--- config.mk ---
export PLATFORM = ihp-sg13g2
export DESIGN_NAME = radix5_input_buffer_flat
export DESIGN_NICKNAME = d
export VERILOG_FILES = /design/src/rtl/radix5_input_buffer_if.sv /design/src/rtl/radix5_input_buffer.sv /design/src/flat_wrapper.sv
export SDC_FILE = /design/constraint.sdc
export NUM_CORES = 1
export LEC_CHECK = 0
export BUFFER_PORTS_ARGS = -buffer_cell sg13g2_buf_2
export CAP_MARGIN = 10
export CELL_PAD_IN_SITES_DETAIL_PLACEMENT = 1
export CELL_PAD_IN_SITES_GLOBAL_PLACEMENT = 2
export CORE_MARGIN = 35
export CORE_UTILIZATION = 30
export DETAILED_ROUTE_END_ITERATION = 7
export GPL_ROUTABILITY_DRIVEN = 0
export GPL_TIMING_DRIVEN = 0
export PLACE_DENSITY = 0.68
export SLEW_MARGIN = 25
export SYNTH_ARGS = -nofsm -noshare
export SYNTH_HDL_FRONTEND = slang
export SYNTH_SLANG_ARGS = --single-unit
--- constraint.sdc ---
create_clock -name clk -period 16.1 [get_ports clk]
set_input_delay 1.61 -clock clk [delete_from_list [all_inputs] [get_ports clk]]
set_output_delay 1.61 -clock clk [all_outputs]
set_load 0.05 [all_outputs]
--- src/rtl/radix5_input_buffer_if.sv ---
// Serial-in / frame-out bundle between the sample source, the radix-5 input buffer and the butterfly.
// No state: wires only.
// The slave modport is the buffer's view. The master modport is the view of the source/sink that drives it.
interface radix5_input_buffer_if #(
    parameter int W = 32
);
    logic           in_valid;
    logic           in_ready;
    logic [W-1:0]   in_re;
    logic [W-1:0]   in_img;
    logic           out_valid;
    logic           out_ready;
    logic [5*W-1:0] out_re;
    logic [5*W-1:0] out_img;

    modport master (
        output in_valid, in_re, in_img, out_ready,
        input  in_ready, out_valid, out_re, out_img
    );

    modport slave (
        input  in_valid, in_re, in_img, out_ready,
        output in_ready, out_valid, out_re, out_img
    );
endinterface

--- src/rtl/radix5_input_buffer.sv ---
// Collects 5 serial complex samples into a frame. Two banks ping-pong so the next frame fills while the current one is read.
// Latency: the frame is presented in the cycle after its 5th sample is accepted, as long as that bank is the read bank.
// Backpressure: in_ready drops only while both banks are full, and a frame is held stable until out_ready consumes it.
module radix5_input_buffer #(
    parameter int W = 32
) (
    input  logic                  clk,
    input  logic                  rst,
    radix5_input_buffer_if.slave  bus
);
    logic           wsel_q, wsel_d;
    logic [2:0]     widx_q, widx_d;
    logic           rsel_q, rsel_d;
    logic [1:0]     full_q, full_d;
    logic [W-1:0]   re_q  [2][5];
    logic [W-1:0]   re_d  [2][5];
    logic [W-1:0]   img_q [2][5];
    logic [W-1:0]   img_d [2][5];

    logic           accept;
    logic           drain;
    logic [5*W-1:0] out_re_w;
    logic [5*W-1:0] out_img_w;

    // An accept needs the write bank to be free. A drain needs the read bank to be full.
    // So one edge can never accept into and drain from the same bank.
    assign accept        = bus.in_valid & ~full_q[wsel_q];
    assign drain         = bus.out_ready & full_q[rsel_q];
    assign bus.in_ready  = ~full_q[wsel_q];
    assign bus.out_valid = full_q[rsel_q];
    assign bus.out_re    = out_re_w;
    assign bus.out_img   = out_img_w;

    // Present the read bank straight from storage, with word k at bits [W*k +: W].
    always_comb begin
        out_re_w  = '0;
        out_img_w = '0;
        for (int k = 0; k < 5; k++) begin
            out_re_w[W*k +: W]  = re_q[rsel_q][k];
            out_img_w[W*k +: W] = img_q[rsel_q][k];
        end
    end

    // Next state: write the accepted sample, close the frame on index 4, and free the bank on a drain.
    always_comb begin
        wsel_d = wsel_q;
        widx_d = widx_q;
        rsel_d = rsel_q;
        full_d = full_q;
        re_d   = re_q;
        img_d  = img_q;
        if (accept) begin
            re_d[wsel_q][widx_q]  = bus.in_re;
            img_d[wsel_q][widx_q] = bus.in_img;
            if (widx_q == 3'd4) begin
                full_d[wsel_q] = 1'b1;
                wsel_d         = ~wsel_q;
                widx_d         = 3'd0;
            end else begin
                widx_d = widx_q + 3'd1;
            end
        end
        if (drain) begin
            full_d[rsel_q] = 1'b0;
            rsel_d         = ~rsel_q;
        end
    end

    // State register. Reset takes effect at once and wipes all frames and the stored data.
    always_ff @(posedge clk or posedge rst) begin
        if (rst) begin
            wsel_q <= 1'b0;
            widx_q <= 3'd0;
            rsel_q <= 1'b0;
            full_q <= 2'b00;
            for (int b = 0; b < 2; b++) begin
                for (int k = 0; k < 5; k++) begin
                    re_q[b][k]  <= '0;
                    img_q[b][k] <= '0;
                end
            end
        end else begin
            wsel_q <= wsel_d;
            widx_q <= widx_d;
            rsel_q <= rsel_d;
            full_q <= full_d;
            re_q   <= re_d;
            img_q  <= img_d;
        end
    end
endmodule

--- src/flat_wrapper.sv ---
// flat-port wrapper written by rule: the top's interface ports become plain ports
module radix5_input_buffer_flat 
#(
    parameter int W = 32
)
  (clk, rst, bus_in_valid, bus_in_re, bus_in_img, bus_out_ready, bus_in_ready, bus_out_valid, bus_out_re, bus_out_img);
  radix5_input_buffer_if #(.W(W)) bus_i ();
  input  logic clk;
  input  logic rst;
  input wire logic [$bits(bus_i.in_valid)-1:0] bus_in_valid;
  input wire logic [$bits(bus_i.in_re)-1:0] bus_in_re;
  input wire logic [$bits(bus_i.in_img)-1:0] bus_in_img;
  input wire logic [$bits(bus_i.out_ready)-1:0] bus_out_ready;
  output wire logic [$bits(bus_i.in_ready)-1:0] bus_in_ready;
  output wire logic [$bits(bus_i.out_valid)-1:0] bus_out_valid;
  output wire logic [$bits(bus_i.out_re)-1:0] bus_out_re;
  output wire logic [$bits(bus_i.out_img)-1:0] bus_out_img;
  assign bus_i.in_valid = bus_in_valid;
  assign bus_i.in_re = bus_in_re;
  assign bus_i.in_img = bus_in_img;
  assign bus_i.out_ready = bus_out_ready;
  assign bus_in_ready = bus_i.in_ready;
  assign bus_out_valid = bus_i.out_valid;
  assign bus_out_re = bus_i.out_re;
  assign bus_out_img = bus_i.out_img;
  radix5_input_buffer #(.W(W)) u_core (.clk(clk), .rst(rst), .bus(bus_i));
endmodule
Word-level counts from Yosys, hierarchy flattened
Cells that the tools add are included. W data, S select, Z words.

Bits in registers: 647. Bits of input ports: 68. Output and inout port bits: 322.

Add/subtract/negate cells: 1. Order comparisons: 9. Equal/unequal tests: 1. Muxes and demuxes: 24. Bitwise operators: 11. Reductions and logical operators: 5.

Operators by type and width (count): $mux W160 (7); $bwmux W320 (2); $demux W160 S1 (1); $demux W32 S3 (1); $mux W32 (1); $mux W1 (6); $mux W2 (3); $ge A2 B2 Y1 const B (2); $ge A4 B4 Y1 const B (1); $logic_and A1 B1 Y1 (4); $lt A1 B2 Y1 const B (2); $lt A4 B1 Y1 const B (1); $not A1 Y2 (2); $not A3 Y4 (1); $add A3 B1 Y3 const B (1); $eq A3 B3 Y1 const B (1); $mux W3 (1); $not A1 Y1 (3); $and A1 B1 Y1 (2); $and A2 B2 Y2 (1); $demux W1 S1 (2); $ge A1 B1 Y1 const B (2); $lt A2 B1 Y1 const B (1); $not A2 Y2 (1); other kinds (2) (2).

Logic depth before layout (Yosys ltp)
Gate-level depths: netlist of the first run.

Depth after elaboration: 9. Mapped depth: 8. Depth with buffers taken out: 4.

Least setup slack after synthesis of the first run
No wires, ideal clock.

Path type: flip-flop to output port. Start: register u_core.rsel_q. End: output bus_out_re[32]. Arrival: 870 ps. Setup slack: 13620 ps. Stages on the path, launching flop included: 5. Path through: dfrbpq_1 -> buf_2 -> buf_1 -> buf_2 -> mux2_1.

Cells in the longest elaborated chain, start to end: 4.

RTL lines: start: declaration (line radix5_input_buffer.sv:13) `logic rsel_q, rsel_d;`; start signal: assignment (line radix5_input_buffer.sv:85) `rsel_q <= rsel_d;`; $not A1 Y2 (not written as such) (line radix5_input_buffer.sv:39) `out_re_w[W*k +: W] = re_q[rsel_q][k];`; $mux W160 (3 in series); end: declaration (line flat_wrapper.sv:16) `output wire logic [$bits(bus_i.out_re)-1:0] bus_out_re;`.

No other way between the ends. The select of a mux whose other input is x is not followed.

Final worst setup path of the first run
Start: register u_core.rsel_q. End: output bus_out_re[93].

Cells in the longest elaborated chain, start to end: 4.

RTL lines (line): $not A1 Y2 (not written as such) (radix5_input_buffer.sv:39); $mux W160; $mux W160 (not written as such) (radix5_input_buffer.sv:39); $mux W160.

No other way between the ends. The select of a mux whose other input is x is not followed.

==> flow_summary.rst, run 1 <==
.. list-table::
   :header-rows: 1

   * - Metric
     - Value
   * - Relative contribution of the clock network to total power
     - 18.9%
   * - Number of top-level pins
     - 390
   * - Cts repair resizes
     - 0
   * - Fill count
     - 10840
   * - Max-fanout violation count
     - 1
   * - Leading cell types in the layout, fill and taps excluded
     - 963 x sg13g2_mux2_1, 647 x sg13g2_dfrbpq_1, 371 x sg13g2_buf_1
   * - Detail Route Antenna Nets
     - 0
   * - Endpoint of the lowest-slack register-to-register path
     - u_core.img_q[35]
   * - Inserted tap cell count
     - 0
   * - Top-area cell type share of the netlist area
     - 60.96%
   * - Syn Area/Cell
     - 28.34 µm²
   * - Leak pwr
     - 7.188 µW
   * - Count of maximum capacitance violations
     - 0
   * - Height of the die
     - 486.3 µm
   * - Critical path launch point
     - u_core.rsel_q
   * - Cell area after synthesis
     - 0.05200 mm²
   * - Gr ovfl total
     - 0
   * - Sum of routed wire length over all layers
     - 146600 µm
   * - Iteration count of the initial detailed-routing pass
     - 4
   * - CTS buffer count
     - 98
   * - Setup TNS
     - 0 ns
   * - Max FO, Critical Path
     - 8
   * - Violated checks
     - fanout limit
   * - Critical path data arrival time
     - 2.27 ns
   * - Clock latency of the later-clocked register in the worst-skew pair
     - 0.36 ns
   * - Endpoint required time on the critical path
     - 14.49 ns
   * - Count of input and output buffers
     - 324
   * - R2R cell count
     - 9
   * - Number of design-rule violations left by the first detailed-router iteration
     - 610
   * - Combinational power share
     - 37.7%
   * - Core outline area
     - 0.1715 mm²
   * - Non-filler instance count after layout
     - 2552
   * - Register Area
     - 0.03170 mm²
   * - Timing endpoint of the critical path
     - bus_out_re[93]
   * - Count of synthesis-stage warnings from yosys
     - 1
   * - Cell types occupying the most area after synthesis
     - sg13g2_dfrbpq_1 61%, sg13g2_mux2_1 34%, sg13g2_buf_1 1.3%
   * - Initial antenna violation count
     - 1
   * - Final hold vios
     - 0
   * - Maximum count of clock buffers along a single path
     - 3
   * - CTS Sinks
     - 647
   * - Initial standard-cell utilization of the core
     - 30.32%
   * - Final critical-path required period
     - 3.880 ns
   * - Crit path launch type
     - flop
   * - Period Utilization, post-route
     - 24.10%
   * - Max VDD drop
     - 1.999 mV
   * - Number of antenna repair diodes
     - 0
   * - DIE AREA
     - 0.2365 mm²
   * - R2r startpoint
     - u_core.widx_q[0]
   * - Switching power summed over all nets
     - 2611 µW
   * - Register-to-register setup slack
     - 13.88 ns
   * - Yosys reg bits
     - 647
   * - Internal portion of total power
     - 5503 µW
   * - Area taken by multi-input logic gates
     - 0.01783 mm²
   * - CTS tree
     - done
   * - Ratio of routed vias to standard cells
     - 6.741
   * - Clk_skew
     - 0.03067 ns
   * - Number of cells after detailed placement
     - 2438
   * - Net count of the mapped netlist
     - 1903
   * - Fmax
     - 0.2577 GHz
   * - Remaining design rule violation count
     - 0
   * - Slowest stage cell, crit path
     - sg13g2_buf_1
   * - Final hold slack
     - 0.3144 ns
   * - Register area share after synthesis
     - 60.96%
   * - Syn Inst Count
     - 1835
   * - Area growth from synthesis to layout
     - 19.42%
   * - Pin count of the biggest net entering global routing
     - 17
   * - Clock transition at the registers of the reported paths
     - 0.03 ns
   * - Number of slew-limit violations in the final report
     - 0
   * - Number of buffers inserted by post-CTS setup repair
     - 0
   * - Slew headroom
     - 72.81%
   * - H-tree depth reported by CTS
     - 4
   * - Unrepaired setup endpoints after global routing
     - no
   * - Number of vias after detailed routing
     - 17200
   * - Hold bufs inserted after CTS
     - 0
   * - Slew at the pin closest to its max-slew limit
     - 0.6818 ns
   * - Cell at the root of the clock tree
     - sg13g2_buf_16
   * - Share of final-layout standard cells stronger than drive strength 1
     - 20.96%
   * - Start-to-end type of the worst setup path
     - reg -> out
   * - Total number of placement rows
     - 109
   * - Global-route wire length before repair
     - 200600 µm
   * - CP Capture Type
     - primary output
   * - Cell variety after synth
     - 23
   * - Cell type contributing the most total cell area after synthesis
     - sg13g2_dfrbpq_1
   * - Overall routing resource usage
     - 7.876%
   * - Pwr/cell area
     - 130.8 mW/mm²
   * - Post-DR wirelength/cell
     - 57.43 µm
   * - Type of the tightest min-delay check
     - reg -> reg
   * - Die boundary width
     - 486.3 µm
   * - Status
     - complete, but fails checks
   * - Vias in the first global route
     - 20060
   * - Slowest Stage Delay on Critical Path
     - 0.37 ns
   * - Switching Share
     - 32.15%
   * - Post-DP HPWL
     - 117400 µm
   * - Net total in the final layout
     - 2606
   * - Final setup violation count
     - 0
   * - Most common cell after layout, fill and taps aside
     - sg13g2_mux2_1
   * - Worst path cell trace
     - buf_2 -> buf_1 -> buf_1 -> buf_2 -> buf_1 -> mux2_1 -> buf_2
   * - Sequential fraction of design power
     - 43.3%
[state kept, by name, indices dropped and copies added, names as in the netlist]
signal	cells
u_core.rsel_q	1
u_core.re_q	320
u_core.wsel_q	1
u_core.full_q	2
u_core.widx_q	3
u_core.img_q	320
[worst min path at each step]
| stage | from | end | cells past startpoint |
|---|---|---|---|
| 2_1_floorplan | u_core.re_q[218] | u_core.re_q[218] | 1 |
| 3_3_place_gp | u_core.re_q[219] | u_core.re_q[219] | 1 |
| 3_5_place_dp | u_core.img_q[206] | u_core.img_q[206] | 1 |
| 4_1_cts | u_core.img_q[201] | u_core.img_q[201] | 1 |
| 5_1_grt | u_core.full_q[0] | u_core.rsel_q | 3 |
| 6_report | u_core.re_q[214] | u_core.re_q[214] | 1 |
[layout make-up]
| cell class | count | share of cell area [%] |
|---|---|---|
| flip-flops and latches | 647 | 51.05 |
| multi-input cells | 999 | 28.71 |
| clock buffers | 113 | 8.255 |
| repair buffers | 603 | 7.995 |
| plain buffers | 182 | 3.919 |
| inverters | 7 | 0.06137 |
| clock inverters | 1 | 0.008767 |
[metrics by stage]
step	power [µW]	worst slack (ns)	utilization, %	instance area (µm²)
2_1_floorplan	5682	3.432	-	52000
3_3_place_gp	6688	-0.7183	32.04	54930
3_5_place_dp	6673	12.49	33.22	56960
4_1_cts	8226	12.12	36.21	62090
5_1_grt	8465	11.91	36.21	62090
6_report	8121	12.22	36.21	62090
[layer usage]
metal   track usage, %  vias to the layer above  wire, µm
Metal1               -                     8498         -
Metal2           18.59                     8637     77830
Metal3           13.36                       65     68100
Metal4               0                        2       423
Metal5               0                        -       212
[cell usage after synthesis, drive strengths merged]
library cell and n:
mux2 963, dfrbpq 647, buf 182, nand2 8, inv 7, nor2 6, nor2b 5, a21oi 4
nand2b 3, nand3 3, xnor2 2, a21o 1, nand4 1, nor3 1, o21ai 1, or3 1
[critical path: cells and delay by family, from the launching register on]
family / cells / cell delay, ns
flip-flops: 1 / 0.17
multiplexers: 1 / 0.31
buffers and inverters: 6 / 1.42
[power groups by stage]
stage / registers [µW] / logic [µW] / clock network, µW
3_5_place_dp: 3530 / 3140 / 0
6_report: 3520 / 3070 / 1540
5_1_grt: 3570 / 3280 / 1610
4_1_cts: 3520 / 3150 / 1550
2_1_floorplan: 3540 / 2140 / 0
3_3_place_gp: 3640 / 3040 / 0
[kinds of logic (layout without fill, tap and decap cells)]
kind of cell / count (synthesis) / in the layout / synth area share, %
AO/OA/AOI/OAI: 6 / 6 / 0.1117
XOR/XNOR: 2 / 2 / 0.05583
buffers and inverters: 189 / 906 / 4.753
flip-flops: 647 / 647 / 60.96
multiplexers: 963 / 963 / 33.60
AND/OR/NAND/NOR: 28 / 28 / 0.5165
Note: power is estimated with default switching activity, not from simulation.
==> inputs of run 2 (changes only) <==
--- a/config.mk
+++ b/config.mk
@@ -5,6 +5,7 @@
 export SDC_FILE = /design/constraint.sdc
 export NUM_CORES = 1
 export LEC_CHECK = 0
+export ABC_AREA = 1
 export BUFFER_PORTS_ARGS = -buffer_cell sg13g2_buf_2
 export CAP_MARGIN = 10
 export CELL_PAD_IN_SITES_DETAIL_PLACEMENT = 1
@@ -14,7 +15,7 @@
 export DETAILED_ROUTE_END_ITERATION = 7
 export GPL_ROUTABILITY_DRIVEN = 0
 export GPL_TIMING_DRIVEN = 0
-export PLACE_DENSITY = 0.68
+export PLACE_DENSITY = 0.73
 export SLEW_MARGIN = 25
 export SYNTH_ARGS = -nofsm -noshare
 export SYNTH_HDL_FRONTEND = slang
==> constraint.sdc (replaced) <==
create_clock -name clk -period 3.5 [get_ports clk]
set_input_delay 0.35 -clock clk [delete_from_list [all_inputs] [get_ports clk]]
set_output_delay 0.35 -clock clk [all_outputs]
set_load 0.05 [all_outputs]
==> flow_summary.rst, run 2 <==
.. list-table::
   :header-rows: 1

   * - Metric
     - Value
   * - Status
     - complete, but fails checks
   * - Violated checks
     - fanout limit
   * - R2R cell count
     - 10 (+1)
   * - Count of input and output buffers
     - 389 (+20%)
   * - Most frequent cell after synthesis
     - sg13g2_dfrbpq_1
   * - Maximum count of clock buffers along a single path
     - 3 (unchanged)
   * - Area growth from synthesis to layout
     - 21.24%
   * - Clock transition at the registers of the reported paths
     - 0.03 ns (about the same)
   * - Top-area cell type share of the netlist area
     - 58.30% (-2.7 points)
   * - Register area share after synthesis
     - 58.30% (-2.7 points)
   * - Cell type contributing the most total cell area after synthesis
     - sg13g2_dfrbpq_1
   * - Max-fanout violation count
     - 1 (unchanged)
   * - Number of vias after detailed routing
     - 21950 (+28%)
   * - Height of the die
     - 495.7 µm (+1.9%)
   * - CTS tree
     - done
   * - Clk_skew
     - 0.06467 ns (+0.03400 ns)
   * - Fmax
     - 0.4087 GHz
   * - Final hold slack
     - 0.2036 ns (-0.1108 ns)
   * - Non-filler instance count after layout
     - 3425 (+34%)
   * - Leading cell types in the layout, fill and taps excluded
     - 647 x sg13g2_dfrbpq_1, 645 x sg13g2_o21ai_1, 425 x sg13g2_buf_2
   * - Slew at the pin closest to its max-slew limit
     - 0.9611 ns (+0.2793 ns)
   * - Prevailing post-synth register cell
     - sg13g2_dfrbpq_1
   * - Critical path data arrival time
     - 2.10 ns (-0.17 ns)
   * - Unrepaired setup endpoints after global routing
     - no
   * - Overall power
     - 35620 µW (+340%)
   * - Die boundary width
     - 495.7 µm (+1.9%)
   * - Inserted tap cell count
     - 0 (unchanged)
   * - Number of buffers inserted by post-CTS setup repair
     - 0 (unchanged)
   * - CTS Sinks
     - 647 (unchanged)
   * - Post-DR wirelength/cell
     - 49.07 µm (-15%)
   * - Global-route wire length before repair
     - 229100 µm (+14%)
   * - Vias in the first global route
     - 24280 (+21%)
   * - CP Capture Type
     - primary output
   * - Slew headroom
     - 61.67% (-11 points)
   * - Share of final-layout standard cells stronger than drive strength 1
     - 28.36% (+7.4 points)
   * - Net count of the mapped netlist
     - 2621 (+38%)
   * - Clock latency of the later-clocked register in the worst-skew pair
     - 0.40 ns (+0.04 ns)
   * - H-tree depth reported by CTS
     - 4 (unchanged)
   * - Type of the tightest min-delay check
     - in -> reg
   * - Number of cells after detailed placement
     - 3291 (+35%)
   * - Initial antenna violation count
     - 1 (unchanged)
   * - Post-DP HPWL
     - 135400 µm (+15%)
   * - Cell area after synthesis
     - 0.05436 mm² (+4.6%)
   * - R2r startpoint
     - u_core.wsel_q
   * - Timing endpoint of the critical path
     - bus_out_re[121]
   * - Cell types occupying the most area after synthesis
     - sg13g2_dfrbpq_1 58%, sg13g2_o21ai_1 11%, sg13g2_mux2_1 11%
   * - Register-to-register setup slack
     - 1.32 ns (-12.56 ns)
   * - Area taken by multi-input logic gates
     - 0.01766 mm² (-0.94%)
   * - Critical path launch point
     - u_core.rsel_q
   * - Sum of routed wire length over all layers
     - 168100 µm (+15%)
   * - Ratio of routed vias to standard cells
     - 6.408 (-4.9%)
   * - Count of maximum capacitance violations
     - 0 (unchanged)
   * - Number of slew-limit violations in the final report
     - 0 (unchanged)
   * - Period Utilization, post-route
     - 69.90%
   * - Final hold vios
     - 0 (unchanged)
   * - Crit path launch type
     - flop
   * - DIE AREA
     - 0.2457 mm² (+3.9%)
   * - Core outline area
     - 0.1784 mm² (+4.1%)
   * - Number of design-rule violations left by the first detailed-router iteration
     - 897 (+47%)
   * - Largest registers
     - u_core.img_q x320, u_core.re_q x320, u_core.widx_q x3
   * - Initial standard-cell utilization of the core
     - 30.47% (+0.14 points)
   * - Top cell types by occurrence after synthesis
     - 647 x sg13g2_dfrbpq_1, 645 x sg13g2_o21ai_1, 389 x sg13g2_nand2_1, 320 x sg13g2_mux2_1, 274 x sg13g2_nand2_2
   * - Number of top-level pins
     - 390 (unchanged)
   * - Iteration count of the initial detailed-routing pass
     - 5 (+1)
   * - Cell at the root of the clock tree
     - sg13g2_buf_16
   * - Endpoint required time on the critical path
     - 3.15 ns (-11.34 ns)
   * - Max VDD drop
     - 15.66 mV (+680%)
   * - Most common cell after layout, fill and taps aside
     - sg13g2_dfrbpq_1
   * - Total number of placement rows
     - 111 (+1.8%)
   * - Detail Route Antenna Nets
     - 0 (unchanged)
   * - Remaining design rule violation count
     - 0 (unchanged)
   * - CTS buffer count
     - 98 (unchanged)
   * - Worst hold path depth
     - 3 (+2)
   * - Overall routing resource usage
     - 8.649% (+0.77 points)
   * - Leak pwr
     - 7.303 µW (+1.6%)
   * - Syn Area/Cell
     - 21.29 µm² (-25%)
   * - Endpoint of the lowest-slack register-to-register path
     - u_core.img_q[60]
   * - Max FO, Critical Path
     - 8 (unchanged)
   * - Fill count
     - 11840 (+9.2%)
   * - Syn Inst Count
     - 2553 (+39%)
   * - Pin count of the biggest net entering global routing
     - 17 (unchanged)
   * - Start-to-end type of the worst setup path
     - reg -> out
   * - Pwr/cell area
     - 540.4 mW/mm² (+310%)
   * - Count of synthesis-stage warnings from yosys
     - 1 (unchanged)
   * - Final setup violation count
     - 0 (unchanged)
   * - Yosys reg bits
     - 647 (unchanged)
   * - Net total in the final layout
     - 3478 (+33%)
   * - Gr ovfl total
     - 0 (unchanged)
   * - Cell variety after synth
     - 21 (-8.7%)
   * - Final critical-path required period
     - 2.447 ns
   * - Register Area
     - 0.03170 mm² (unchanged)
## run 2: timing repair
item / CTS / global route
hold buffers: 0 / 19
gates resized for setup: 0 / 0
hold endpoints to repair: 0 / 35
## run 2: worst min-delay path by stage
stage	endpoint	from
2_1_floorplan	u_core.img_q[22]	u_core.img_q[22]
3_3_place_gp	u_core.img_q[154]	u_core.img_q[154]
3_5_place_dp	u_core.re_q[317]	u_core.re_q[317]
4_1_cts	u_core.re_q[72]	bus_in_re[8]
5_1_grt	u_core.re_q[72]	bus_in_re[8]
6_report	u_core.re_q[97]	bus_in_re[1]
## run 2: worst max-delay path: stages, from the launching register on
cell             delay [ns]
sg13g2_dfrbpq_1        0.17
sg13g2_buf_2           0.14
sg13g2_buf_2           0.14
sg13g2_buf_1           0.28
sg13g2_buf_2           0.20
sg13g2_buf_1           0.36
sg13g2_mux2_1          0.26
sg13g2_buf_2           0.15
## run 2: final cells by class
cell class,instances,area share [%]
multi-input cells,1646,26.80
inverters,76,0.6497
diodes,1,0.008259
plain buffers,184,6.954
repair buffers,757,9.718
clock inverters,1,0.008259
clock buffers,113,7.777
flip-flops and latches,647,48.09
## run 2: through the flow
step	worst slack, ns	utilization, %	instance area (µm²)	TNS [ns]
floorplan	0.1808	-	54370	0
global placement	-1.735	32.45	57900	-823.44
detailed placement	1.101	33.88	60460	0
CTS	0.9001	36.76	65590	0
global route	0.5767	36.93	65900	0
finish	1.053	36.94	65910	0
## run 2: cell families after synthesis
group / count (synthesis) / synth area share, %
and+or+nand+nor: 678 / 10.99
DFF: 647 / 58.30
muxes: 320 / 10.68
AOI/OAI and AO/OA: 648 / 10.82
buffers and inverters: 260 / 9.208
## run 2: power breakdown
group          switching [µW]  total (µW)  internal [µW]
clock network            2400        7090           4680
registers                1120       15500          14400
logic                    8320       13000           4720
total                   11800       35600          23800
## run 2: routing by layer
metal   GRT usage [%]  up-vias  wire, µm
Metal2          20.29    10890     87670
Metal1              -    10890         -
Metal4        0.02349        0      1276
Metal5              0        -         0
Metal3          14.75      162     79130
